$ cat src/rtl/cpu_pkg.sv
`default_nettype none
// ============================================================================
// Module   : cpu_pkg
// Brief    : Opcodes, ALU function codes, FSM states and decode types shared
//            by the cpu_ctrl control unit.
// Revision : 1.0
// ============================================================================
package cpu_pkg;

    localparam logic [6:0] c_OP_MOVA = 7'b0000000;
    localparam logic [6:0] c_OP_INC  = 7'b0000001;
    localparam logic [6:0] c_OP_ADD  = 7'b0000010;
    localparam logic [6:0] c_OP_SUB  = 7'b0000101;
    localparam logic [6:0] c_OP_DEC  = 7'b0000110;
    localparam logic [6:0] c_OP_AND  = 7'b0001000;
    localparam logic [6:0] c_OP_OR   = 7'b0001001;
    localparam logic [6:0] c_OP_XOR  = 7'b0001010;
    localparam logic [6:0] c_OP_NOT  = 7'b0001011;
    localparam logic [6:0] c_OP_MOVB = 7'b0001100;
    localparam logic [6:0] c_OP_SHR  = 7'b0001101;
    localparam logic [6:0] c_OP_SHL  = 7'b0001110;
    localparam logic [6:0] c_OP_LD   = 7'b0010000;
    localparam logic [6:0] c_OP_ST   = 7'b0100000;
    localparam logic [6:0] c_OP_LDI  = 7'b1001100;
    localparam logic [6:0] c_OP_ADI  = 7'b1000010;
    localparam logic [6:0] c_OP_SRM  = 7'b0001111;
    localparam logic [6:0] c_OP_SLM  = 7'b0010001;
    localparam logic [6:0] c_OP_BRZ  = 7'b1100000;
    localparam logic [6:0] c_OP_BRN  = 7'b1100001;
    localparam logic [6:0] c_OP_JMP  = 7'b1110000;
    localparam logic [6:0] c_OP_HALT = 7'b1111111;

    localparam logic [4:0] c_FS_MOVA = 5'b00000;
    localparam logic [4:0] c_FS_INC  = 5'b00001;
    localparam logic [4:0] c_FS_ADD  = 5'b00010;
    localparam logic [4:0] c_FS_SUB  = 5'b00101;
    localparam logic [4:0] c_FS_DEC  = 5'b00110;
    localparam logic [4:0] c_FS_AND  = 5'b01000;
    localparam logic [4:0] c_FS_OR   = 5'b01001;
    localparam logic [4:0] c_FS_XOR  = 5'b01010;
    localparam logic [4:0] c_FS_NOT  = 5'b01011;
    localparam logic [4:0] c_FS_MOVB = 5'b01100;
    localparam logic [4:0] c_FS_SHR  = 5'b10100;
    localparam logic [4:0] c_FS_SHL  = 5'b11000;

    localparam int c_PSW_Z = 0;
    localparam int c_PSW_N = 1;
    localparam int c_PSW_C = 2;
    localparam int c_PSW_V = 3;

    typedef enum logic [1:0] {
        ST_INF  = 2'd0,
        ST_EX0  = 2'd1,
        ST_EX1  = 2'd2,
        ST_HALT = 2'd3
    } state_t;

    typedef enum logic [3:0] {
        CL_ALU  = 4'd0,
        CL_LD   = 4'd1,
        CL_ST   = 4'd2,
        CL_BRZ  = 4'd3,
        CL_BRN  = 4'd4,
        CL_JMP  = 4'd5,
        CL_SRM  = 4'd6,
        CL_SLM  = 4'd7,
        CL_HALT = 4'd8,
        CL_NOP  = 4'd9
    } iclass_t;

    typedef struct packed {
        logic       mb;
        logic [4:0] fs;
        logic       md;
        logic       rw;
        logic       mw;
        iclass_t    cls;
    } dec_t;

    function automatic dec_t dec_alu(input logic [4:0] fs, input logic mb);
        dec_t d;
        d.mb  = mb;
        d.fs  = fs;
        d.md  = 1'b0;
        d.rw  = 1'b1;
        d.mw  = 1'b0;
        d.cls = CL_ALU;
        return d;
    endfunction

    function automatic dec_t dec_ctl(input iclass_t cls, input logic md,
                                     input logic rw, input logic mw);
        dec_t d;
        d.mb  = 1'b0;
        d.fs  = c_FS_MOVA;
        d.md  = md;
        d.rw  = rw;
        d.mw  = mw;
        d.cls = cls;
        return d;
    endfunction

endpackage
`default_nettype wire

$ cat src/rtl/cpu_ctrl_dec.sv
`default_nettype none
// ============================================================================
// Module   : cpu_ctrl_dec
// Brief    : Combinational opcode decoder producing the execute-cycle control
//            fields and the instruction class used by the sequencer.
// Revision : 1.0
// ============================================================================
module cpu_ctrl_dec
    import cpu_pkg::*;
(
    input  logic [6:0] i_op,
    output dec_t       o_dec
);

    always_comb begin
        o_dec = dec_ctl(CL_NOP, 1'b0, 1'b0, 1'b0);
        case (i_op)
            c_OP_MOVA: o_dec = dec_alu(c_FS_MOVA, 1'b0);
            c_OP_INC:  o_dec = dec_alu(c_FS_INC,  1'b0);
            c_OP_ADD:  o_dec = dec_alu(c_FS_ADD,  1'b0);
            c_OP_SUB:  o_dec = dec_alu(c_FS_SUB,  1'b0);
            c_OP_DEC:  o_dec = dec_alu(c_FS_DEC,  1'b0);
            c_OP_AND:  o_dec = dec_alu(c_FS_AND,  1'b0);
            c_OP_OR:   o_dec = dec_alu(c_FS_OR,   1'b0);
            c_OP_XOR:  o_dec = dec_alu(c_FS_XOR,  1'b0);
            c_OP_NOT:  o_dec = dec_alu(c_FS_NOT,  1'b0);
            c_OP_MOVB: o_dec = dec_alu(c_FS_MOVB, 1'b0);
            c_OP_SHR:  o_dec = dec_alu(c_FS_SHR,  1'b0);
            c_OP_SHL:  o_dec = dec_alu(c_FS_SHL,  1'b0);
            // Immediate forms reuse their register-form ALU code with imm3 on busB
            c_OP_LDI:  o_dec = dec_alu(c_FS_MOVB, 1'b1);
            c_OP_ADI:  o_dec = dec_alu(c_FS_ADD,  1'b1);
            c_OP_LD:   o_dec = dec_ctl(CL_LD,   1'b1, 1'b1, 1'b0);
            c_OP_ST:   o_dec = dec_ctl(CL_ST,   1'b0, 1'b0, 1'b1);
            c_OP_SRM:  o_dec = dec_ctl(CL_SRM,  1'b0, 1'b1, 1'b0);
            c_OP_SLM:  o_dec = dec_ctl(CL_SLM,  1'b0, 1'b1, 1'b0);
            c_OP_BRZ:  o_dec = dec_ctl(CL_BRZ,  1'b0, 1'b0, 1'b0);
            c_OP_BRN:  o_dec = dec_ctl(CL_BRN,  1'b0, 1'b0, 1'b0);
            c_OP_JMP:  o_dec = dec_ctl(CL_JMP,  1'b0, 1'b0, 1'b0);
            c_OP_HALT: o_dec = dec_ctl(CL_HALT, 1'b0, 1'b0, 1'b0);
            default:   o_dec = dec_ctl(CL_NOP,  1'b0, 1'b0, 1'b0);
        endcase
    end

endmodule
`default_nettype wire

$ cat src/rtl/cpu_ctrl.sv
`default_nettype none
// ============================================================================
// Module   : cpu_ctrl
// Brief    : Multi-cycle CPU control unit: fetch/execute sequencer, program
//            counter, instruction register and shift-multiple counter.
// Revision : 1.0
// ============================================================================
module cpu_ctrl
    import cpu_pkg::*;
#(
    parameter int BW = 16
) (
    input  logic          clk,
    input  logic          rst,
    input  logic [BW-1:0] din,
    input  logic [3:0]    psw,
    output logic [12:1]   mode,
    output logic [8:0]    ops,
    output logic [BW-1:0] pc,
    output logic          mw,
    output logic          halted
);

    state_t        r_state;
    state_t        w_state_nxt;
    logic [BW-1:0] r_pc;
    logic [BW-1:0] w_pc_nxt;
    logic [BW-1:0] r_ir;
    logic [BW-1:0] w_ir_nxt;
    logic [2:0]    r_cnt;
    logic [2:0]    w_cnt_nxt;
    dec_t          w_dec;
    logic [BW-1:0] w_off;
    logic [4:0]    w_shift_fs;
    logic          w_unused_psw;

    cpu_ctrl_dec u_dec (
        .i_op  (r_ir[15:9]),
        .o_dec (w_dec)
    );

    // Branch offset is {DR, SB} so SA stays free; relative to the incremented pc
    assign w_off        = {{(BW-6){r_ir[8]}}, r_ir[8:6], r_ir[2:0]};
    assign w_shift_fs   = (w_dec.cls == CL_SLM) ? c_FS_SHL : c_FS_SHR;
    assign w_unused_psw = ^psw[c_PSW_V:c_PSW_C];
    assign pc           = r_pc;

    always_ff @(posedge clk) begin
        if (rst) begin
            r_state <= ST_INF;
            r_pc    <= '0;
            r_ir    <= '0;
            r_cnt   <= '0;
        end else begin
            r_state <= w_state_nxt;
            r_pc    <= w_pc_nxt;
            r_ir    <= w_ir_nxt;
            r_cnt   <= w_cnt_nxt;
        end
    end

    always_comb begin
        w_state_nxt = r_state;
        w_pc_nxt    = r_pc;
        w_ir_nxt    = r_ir;
        w_cnt_nxt   = r_cnt;
        mode        = 12'h000;
        ops         = r_ir[8:0];
        mw          = 1'b0;
        halted      = 1'b0;

        case (r_state)
            ST_INF: begin
                mode        = 12'h001;
                w_ir_nxt    = din;
                w_pc_nxt    = r_pc + 1'b1;
                w_state_nxt = ST_EX0;
            end

            ST_EX0: begin
                mode        = {3'b000, w_dec.mb, w_dec.fs, w_dec.md, w_dec.rw, 1'b0};
                mw          = w_dec.mw;
                w_state_nxt = ST_INF;
                case (w_dec.cls)
                    CL_BRZ: begin
                        if (psw[c_PSW_Z]) begin
                            w_pc_nxt = r_pc + w_off;
                        end
                    end
                    CL_BRN: begin
                        if (psw[c_PSW_N]) begin
                            w_pc_nxt = r_pc + w_off;
                        end
                    end
                    CL_JMP: begin
                        w_pc_nxt = r_pc + w_off;
                    end
                    CL_SRM, CL_SLM: begin
                        w_cnt_nxt = r_ir[2:0];
                        if (r_ir[2:0] != 3'd0) begin
                            w_state_nxt = ST_EX1;
                        end
                    end
                    CL_HALT: begin
                        w_state_nxt = ST_HALT;
                    end
                    default: begin
                    end
                endcase
            end

            // Shift loop operates in place on R[DR], hence SA is overridden by DR
            ST_EX1: begin
                mode      = {3'b000, 1'b0, w_shift_fs, 1'b0, 1'b1, 1'b0};
                ops       = {r_ir[8:6], r_ir[8:6], r_ir[2:0]};
                w_cnt_nxt = r_cnt - 1'b1;
                if (r_cnt == 3'd1) begin
                    w_state_nxt = ST_INF;
                end
            end

            ST_HALT: begin
                halted = 1'b1;
            end

            default: begin
                w_state_nxt = ST_INF;
            end
        endcase
    end

endmodule
`default_nettype wire

$ cat config.mk
export PLATFORM = asap7
export DESIGN_NAME = cpu_ctrl
export DESIGN_NICKNAME = d
export VERILOG_FILES = /design/src/rtl/cpu_pkg.sv /design/src/rtl/cpu_ctrl_dec.sv /design/src/rtl/cpu_ctrl.sv
export SDC_FILE = /design/constraint.sdc
export NUM_CORES = 1
export LEC_CHECK = 0
export BUFFER_PORTS_ARGS = -buffer_cell BUFx2_ASAP7_75t_R
export CAP_MARGIN = 20
export CORE_AREA = 0.8 0.8 13.2 13.4
export CORNER = TC
export CTS_BUF_LIST = BUFx8_ASAP7_75t_R
export DETAILED_ROUTE_END_ITERATION = 16
export DIE_AREA = 0 0 14 14.2
export REMOVE_ABC_BUFFERS = 1
export SKIP_LAST_GASP = 1
export SLEW_MARGIN = 20
export SYNTH_ARGS = -nofsm -noshare
export SYNTH_HDL_FRONTEND = slang
export SYNTH_SLANG_ARGS = --single-unit
$ cat constraint.sdc
# times in ps, capacitances in fF
create_clock -name clk -period 290 [get_ports clk]
set_input_delay 58 -clock clk [delete_from_list [all_inputs] [get_ports clk]]
set_output_delay 58 -clock clk [all_outputs]
set_load 10 [all_outputs]
==> metrics.yaml, run 1 <==
fin_crit_ps: 379
crit_arrival_ps: 321
swShare_pct: 36.5
clockBufferDepth: 2
dp.final_hpwl_um: 1070
netSwitchingPower_w: 0.000216
cp-start-kind: "flip-flop"
ys_warn_count: 1
hold_viol_final: 0
violations: "negative setup slack"
grt_pass1_vias: 4766
crit_type: "reg -> out"
p_clk_share_pct: 22.8
cellLeakagePower_nw: 86.9
clkSinkCount: 37
viasPerCell: 6.83
cts_tree: "built"
via_count: 4939
netlist_area_sq_um: 52.4
clk_latency_ps: 50
setup_slack_ps: -88.7
clk_root_buffer_cell: "BUFx8"
synth_area_leaders: "DFFHQNx1 (21%), OA211x2 (6.2%), AO21x1 (5.7%)"
drtIter0Drc: 83
clk_pin_slew_ps: 17
rsz0062_at_grt: "yes"
core_area_sq_um: 154
worst_slew_pin_slew_ps: 60.2
io_buffer_count: 55
pwr-share-comb_pct: 46.6
synthCells: 454
slew_headroom_pct: 81.2
fin_crit_sh_pct: 131
syn_area_per_cell_sq_um: 0.115
wirelength_um: 1420
finalSetupViolCount: 28
synth_top_area_share_pct: 20.6
die_w_um: 14
num_io_pins: 61
async_reset_ff_share_pct: 0
yosys.area.top_type: "DFFHQNx1"
gp_congestion: 0.546
ys_seq_area_share_pct: 20.6
area_growth_pct: 42.3
synth.distinct_cells: 46
seqPwrFrac_pct: 30.6
diodes: 0
rows: 46
drive_gt1_share_pct: 59.3
placed_area_sq_um: 66.4
drv_cap: 0
die_area_sq_um: 199
status: "finished, violations left"
p_per_area_nw_per_um2: 7940
timing.setup.tns_ps: -898
synthFlopType: "DFFHQNx1"
drtPass1Iterations: 4
antenna_left: 0
end_kind: "primary output"
required_ps: 232
grt_overflow: 0
drc: 0
grt_pass1_wl_um: 2220
initial_utilization_pct: 34.1
h-tree-depth: 2
design_area_sq_um: 74.6
irDropWorstVdd_mv: 2.34
grt_max_degree: 23
synth_top_cells_by_count: "DFFHQNx1 (37), BUFx2 (35), AO21x1 (34), INVx1 (30), OR2x2 (29)"
wl_per_cell_um: 1.97
hold_path_class: "in -> reg"
p_int_w: 0.000376
hold_buffers: 0
cts_made_buffers: 5
clock_skew_ps: 3.27
synth_most_common_cell: "DFFHQNx1"
max_freq_ghz: 2.64
final_nets: 652
dieHeight_um: 14.2
worstPathMaxFanout: 5
ys_ff_latch: 37
drv_slew: 0
globalRouteTotalUtil_pct: 8.80
==> worst max-delay path, cell delays in order, from the launching register on <==
cell,delay (ps)
DFFHQNx1,68
BUFx3,29
AND4x1,35
AND2x2,23
AOI211x1,11
AOI21x1,18
AO21x1,19
AND5x1,40
BUFx6f,26
==> logic make-up after synthesis <==
| logic type | share of synthesized area (%) |
|---|---|
| AND/OR/NAND/NOR | 33.2 |
| adder cells (fa/ha/maj) | 0.250 |
| buffers and inverters | 10.8 |
| AO/OA/AOI/OAI | 32.9 |
| XOR/XNOR | 2.14 |
| flip-flops | 20.6 |
| other | 0.0834 |
==> power groups by stage <==
stage               registers (W)  clock network (W)  logic [W]
floorplan                0.000197                  0   0.000148
global placement         0.000186                  0   0.000241
detailed placement       0.000186                  0   0.000243
CTS                      0.000181           0.000137   0.000268
global route             0.000182           0.000143   0.000286
finish                   0.000181           0.000135   0.000276
==> worst paths after layout <==
check                           startpoint  endpoint  slack (ps)  cells after the start
worst max-delay path              r_ir[13]   mode[3]         -89                      8
worst min-delay path                din[3]   r_ir[3]          40                      2
worst max register to register  r_state[1]    pc[13]         -40                     10
worst min register to register    r_cnt[0]  r_cnt[0]          86                      2
==> metal layers <==
| layer | routed length, um | GRT usage [%] | vias to the layer above |
|---|---|---|---|
| M1 | - | - | 1976 |
| M2 | 539 | 18.4 | 2698 |
| M3 | 743 | 19.8 | 237 |
| M4 | 112 | 2.28 | 28 |
| M5 | 28 | 1.81 | 0 |
| M6 | 0 | 0 | 0 |
| M7 | 0 | 0 | - |
==> cells in the final DEF, fill, tap and decap left out, drive strengths merged <==
cell / instances
AND2: 28
AND3: 26
AND4: 14
AND5: 7
AO21: 35
AO211: 3
AO22: 3
AO221: 3
AO31: 6
AO32: 1
AOI21: 10
AOI211: 11
AOI22: 3
AOI221: 1
BUF: 218
DFFHQN: 37
INV: 38
MAJ: 1
NAND2: 23
NAND3: 1
NOR2: 22
NOR3: 2
OA21: 18
OA211: 28
OA22: 1
OA221: 1
OA33: 1
OAI21: 15
OR2: 29
OR3: 18
OR4: 10
OR5: 7
TIELO: 3
XNOR2: 5
XOR2: 2
==> repair_timing <==
action | in CTS | in global routing
setup endpoints to repair | 28 | 31
resized for setup | 77 | 30
setup buffers | 35 | 8
endpoints found under the hold margin | 0 | 0
pin swaps | 42 | 32
cloned | 1 | 2
==> stage by stage <==
stage | instances | setup slack (ps) | total power, W | utilization, % | hold slack, ps
floorplan | 410 | -244 | 0.000345 | - | 52.7
global placement | 677 | -52.3 | 0.000426 | 43.2 | 83.5
detailed placement | 677 | -55.8 | 0.000429 | 43.2 | 84.8
finish | 723 | -88.7 | 0.000592 | 48.6 | 39.8
CTS | 720 | -92.1 | 0.000586 | 47.6 | 38.2
global route | 723 | -97.6 | 0.000610 | 48.6 | 37.5
==> flip-flops by register name (all words and copies together) (netlist names) <==
signal and count:
r_cnt 3, pc 16, r_state 2, r_ir 16
==> final cells by class <==
| class | instances | area (sq um) |
|---|---|---|
| clock buffer | 6 | 1.05 |
| clock inverter | 2 | 0.160 |
| fill | 769 | 79.0 |
| inverter | 36 | 1.91 |
| multi-input combinational | 335 | 37.0 |
| sequential | 37 | 10.8 |
| tap | 92 | 2.68 |
| tie | 3 | 0.131 |
| timing repair buffer | 212 | 20.9 |
Note: power is estimated with default switching activity, not from simulation.
==> run 2, diff against run 1 <==
--- a/config.mk
+++ b/config.mk
@@ -9,3 +9,3 @@
 export CAP_MARGIN = 20
-export CORE_AREA = 0.8 0.8 13.2 13.4
+export CORE_AREA = 0.8 0.8 10.8 11
 export CORNER = TC
@@ -13,4 +13,6 @@
 export DETAILED_ROUTE_END_ITERATION = 16
-export DIE_AREA = 0 0 14 14.2
+export DIE_AREA = 0 0 11.6 11.8
+export PLACE_DENSITY = 0.79
 export REMOVE_ABC_BUFFERS = 1
+export SETUP_SLACK_MARGIN = 50.0
 export SKIP_LAST_GASP = 1
--- a/constraint.sdc
+++ b/constraint.sdc
@@ -4,2 +4,2 @@
 set_output_delay 58 -clock clk [all_outputs]
-set_load 10 [all_outputs]
+set_load 0.5 [all_outputs]
==> metrics.yaml, run 2 (synthesized netlist as in run 1, its figures left out) <==
rsz0062_at_grt: "yes"
cts_tree: "built"
antenna_left: 0
grt_max_degree: 24
layout_commonest_cell: "BUFx3"
cellLeakagePower_nw: 89.9
timing.setup.tns_ps: -1468
end_kind: "primary output"
cts_made_buffers: 5
whs_ps: 38.7
wl_per_cell_um: 2.50
dp.final_hpwl_um: 1020
hold_viol_final: 0
clock_skew_ps: 3.44
p_clk_share_pct: 23.5
netSwitchingPower_w: 0.000195
clockBufferDepth: 2
drtPass1Iterations: 4
drv_cap: 0
final_nets: 678
multiInputGateArea_sq_um: 36.9
num_io_pins: 61
max_freq_ghz: 2.57
crit_type: "reg -> out"
io_buffer_count: 55
pwr-share-comb_pct: 45.3
core_area_sq_um: 99.8
die_area_sq_um: 137
status: "finished, violations left"
viasPerCell: 7.95
worstPathMaxFanout: 5
initial_utilization_pct: 52.5
p_per_area_nw_per_um2: 7630
grt_pass1_vias: 5036
via_count: 5815
hold_path_class: "in -> reg"
clkSinkCount: 37
globalRouteTotalUtil_pct: 14.0
cp-start-kind: "flip-flop"
slew_headroom_pct: 71.4
fin_crit_sh_pct: 134
area_growth_pct: 46.1
dieHeight_um: 11.8
final_util_pct: 76.7
setup_slack_ps: -99.1
drv_slew: 0
p_int_w: 0.000389
fillers: 374
swShare_pct: 33.3
clk_latency_ps: 50
clk_root_buffer_cell: "BUFx8"
mostFrequentLayoutCells: "BUFx3 (151), BUFx2 (42), BUFx6f (41)"
grt_overflow: 0
clk_pin_slew_ps: 19
finalSetupViolCount: 33
violations: "negative setup slack"
fin_crit_ps: 389
rows: 37
wirelength_um: 1830
drive_gt1_share_pct: 61.2
drtIter0Drc: 114
seqPwrFrac_pct: 31.3
grt_pass1_wl_um: 2490
die_w_um: 11.6
required_ps: 232
gp_congestion: 0.578
p_total_w: 0.000584
irDropWorstVdd_mv: 3.40
worst_slew_pin_slew_ps: 91.5
diodes: 0
regArea_sq_um: 10.8
drc: 0
h-tree-depth: 2
crit_arrival_ps: 331
## run 2: cell types whose count changed in the layout (fill, tap and decap cells not counted), sizes merged
cell	previous run	this run
AND3	26	25
BUF	218	245
## run 2: stage by stage
stage	cells	setup slack, ps	instance area (sq um)
after global routing	731	-101	76.6
final	731	-99.1	76.6
after global placement	663	-33.7	66.1
after detailed placement	663	-38.8	66.1
after floorplan	410	-200	48.6
after CTS	710	-79.6	72.9
## run 2: cell type report
cell class	count	share of cell area (%)
Timing Repair Buffer	239	30.6
Clock inverter	2	0.209
Inverter	36	2.51
Tap cell	74	2.82
Clock buffer	6	1.37
Sequential cell	37	14.1
Tie cell	3	0.171
Multi-Input combinational cell	334	48.2
## run 2: metal layers
metal | up-vias | part of all wire (%) | routed length (um) | GRT usage, %
M7 | - | 0 | 0 | 0
M6 | 0 | 0.055 | 1 | 0
M5 | 3 | 4.7 | 86 | 3.20
M4 | 98 | 13 | 231 | 2.71
M3 | 614 | 53 | 961 | 31.8
M2 | 3074 | 30 | 544 | 29.8
M1 | 2026 | - | - | -
## run 2: repair_timing
action / 4_1_cts / 5_1_grt
pin swaps: 52 / 24
hold buffers: 0 / 0
resized for setup: 61 / 43
setup buffers: 37 / 18
endpoints found under the setup margin: 38 / 59
gates cloned: 2 / 3
## run 2: worst max-delay path: stages, from the launching register on
cell	delay [ps]
DFFHQNx1	73
BUFx3	31
OR5x1	47
AO21x1	29
AOI21x1	19
AO21x1	23
AND5x1	38
BUFx3	19
## run 2: path summary, 6_finish.rpt
path,depth (start not counted),end,start,slack (ps)
min,2,r_ir[5],din[5],39
max reg2reg,9,pc[12],r_ir[15],-64
min reg2reg,2,r_ir[3],r_ir[3],92
max,7,mode[3],r_ir[11],-99
## run 2: power groups by stage
stage,Sequential (W),Clock (W),Combinational (W)
detailed placement,0.000186,0,0.000202
CTS,0.000181,0.000133,0.000232
finish,0.000182,0.000137,0.000264
global route,0.000183,0.000140,0.000271
floorplan,0.000197,0,0.000109
global placement,0.000186,0,0.000199
==> run 3, diff against run 2 <==
- CORE_AREA: 0.8 0.8 10.8 11 -> 0.8 0.8 10.3 10.5
- DIE_AREA: 0 0 11.6 11.8 -> 0 0 11.1 11.3
- PLACE_DENSITY: 0.79 -> 0.83
- clock period: 290 -> 420 ps (I/O delays scaled with it)
==> metrics.yaml, run 3 (synthesized netlist as in run 1, its figures left out) <==
status: "finished clean"
clk_root_buffer_cell: "BUFx8"
worstPathMaxFanout: 7
final_nets: 516
drive_gt1_share_pct: 46.7
fin_crit_sh_pct: 96.5
crit_type: "reg -> out"
p_total_w: 0.000326
drtPass1Iterations: 4
fin_crit_ps: 405
drc: 0
required_ps: 336
clk_pin_slew_ps: 17
clkSinkCount: 37
p_per_area_nw_per_um2: 5610
crit_cells: 7
globalRouteTotalUtil_pct: 10.8
die_area_sq_um: 125
cts_made_buffers: 5
crit_chain: "NAND3x1 > OR4x1 > AO21x1 > AOI21x1 > AO21x1 > AND5x1 > BUFx3"
ff2ff_path_depth: 7
h-tree-depth: 2
whs_ps: 66.5
core_area_sq_um: 89.3
cp-start-kind: "flip-flop"
grt_max_degree: 21
crit_top_cell: "AO21x1"
io_buffer_count: 55
fin_cells: 565
path_buf_inv: 1
gp_congestion: 0.596
worst_slew_pin_slew_ps: 108
area_growth_pct: 10.8
layout_commonest_cell: "BUFx2"
grt_overflow: 0
place_inst: 550
finalSetupViolCount: 0
drv_cap: 0
dieHeight_um: 11.3
clock_skew_ps: 3.50
grt_pass1_wl_um: 1800
irDropWorstVdd_mv: 1.82
cts_tree: "built"
mostFrequentLayoutCells: "BUFx2 (54), AO21x1 (33), DFFHQNx1 (30)"
max_freq_ghz: 2.47
crit_slowest_cell: "DFFHQNx2"
viasPerCell: 7.71
holdPathStages: 2
crit_path_max_incr_delay_ps: 75
slew_headroom_pct: 66.2
hold_viol_final: 0
wl_per_cell_um: 1.96
grt_pass1_vias: 4049
die_w_um: 11.1
cp_top_family: "simple AND/OR/NAND/NOR gates"
hold_path_class: "in -> reg"
clk_latency_ps: 50
num_io_pins: 61
dp.final_hpwl_um: 832
cellLeakagePower_nw: 55.4
wirelength_um: 1110
diodes: 0
initial_utilization_pct: 58.7
drtIter0Drc: 75
hold_buffers: 0
rows: 35
antenna_left: 0
end_kind: "primary output"
drv_slew: 0
fillers: 478
via_count: 4358
clockBufferDepth: 2
rsz0062_at_grt: "yes"
crit_arrival_ps: 321
-- run 3: worst reg2reg max path: stages (launching register included) --
cell and delay (ps):
DFFHQNx1 57, INVx1 42, OR4x1 63, OA221x2 49, AO221x2 46, AND3x1 27, OR5x1 52, OAI21x1 11
-- run 3: layout make-up --
| type | instances | area (sq um) | share of cell area, % |
|---|---|---|---|
| Sequential cell | 37 | 10.9 | 18.7 |
| Clock inverter | 3 | 0.262 | 0.452 |
| Timing Repair Buffer | 77 | 6.12 | 10.5 |
| Inverter | 36 | 1.81 | 3.11 |
| Multi-Input combinational cell | 334 | 36.0 | 61.9 |
| Clock buffer | 5 | 0.875 | 1.51 |
| Tie cell | 3 | 0.131 | 0.226 |
| Tap cell | 70 | 2.04 | 3.51 |
-- run 3: per-layer routing --
layer / GRT usage (%) / vias up / wire [um]
M3: 23.5 / 314 / 563
M1: - / 1702 / -
M6: 0 / 0 / 0
M4: 2.78 / 31 / 120
M5: 1.94 / 0 / 22
M2: 23.8 / 2311 / 400
M7: 0 / - / 0
-- run 3: worst paths after layout --
kind	start	to	slack, ps
max	r_ir[10]	mode[3]	15
min	din[3]	r_ir[3]	66
max reg2reg	r_state[1]	pc[7]	61
min reg2reg	r_cnt[0]	r_cnt[0]	84
-- run 3: power breakdown --
part / switching [W] / total, W / internal [W]
sequential: 0.0000160 / 0.000132 / 0.000116
clock: 0.0000424 / 0.0000866 / 0.0000442
combinational: 0.0000515 / 0.000107 / 0.0000556
-- run 3: through the flow --
step	utilization [%]	setup slack (ps)	cell area (sq um)	TNS, ps
floorplan	-	-70.2	48.6	-527
global placement	62.6	43.1	55.9	0
detailed placement	62.6	41.0	55.9	0
CTS	64.6	19.6	57.7	0
global route	65.1	9.38	58.1	0
finish	65.1	14.9	58.1	0
-- run 3: repair_timing --
item,in CTS,in global routing
endpoints found under the setup margin,9,4
gates cloned,0,0
setup buffers,4,3
gates resized for setup,12,4
pin swaps,5,1
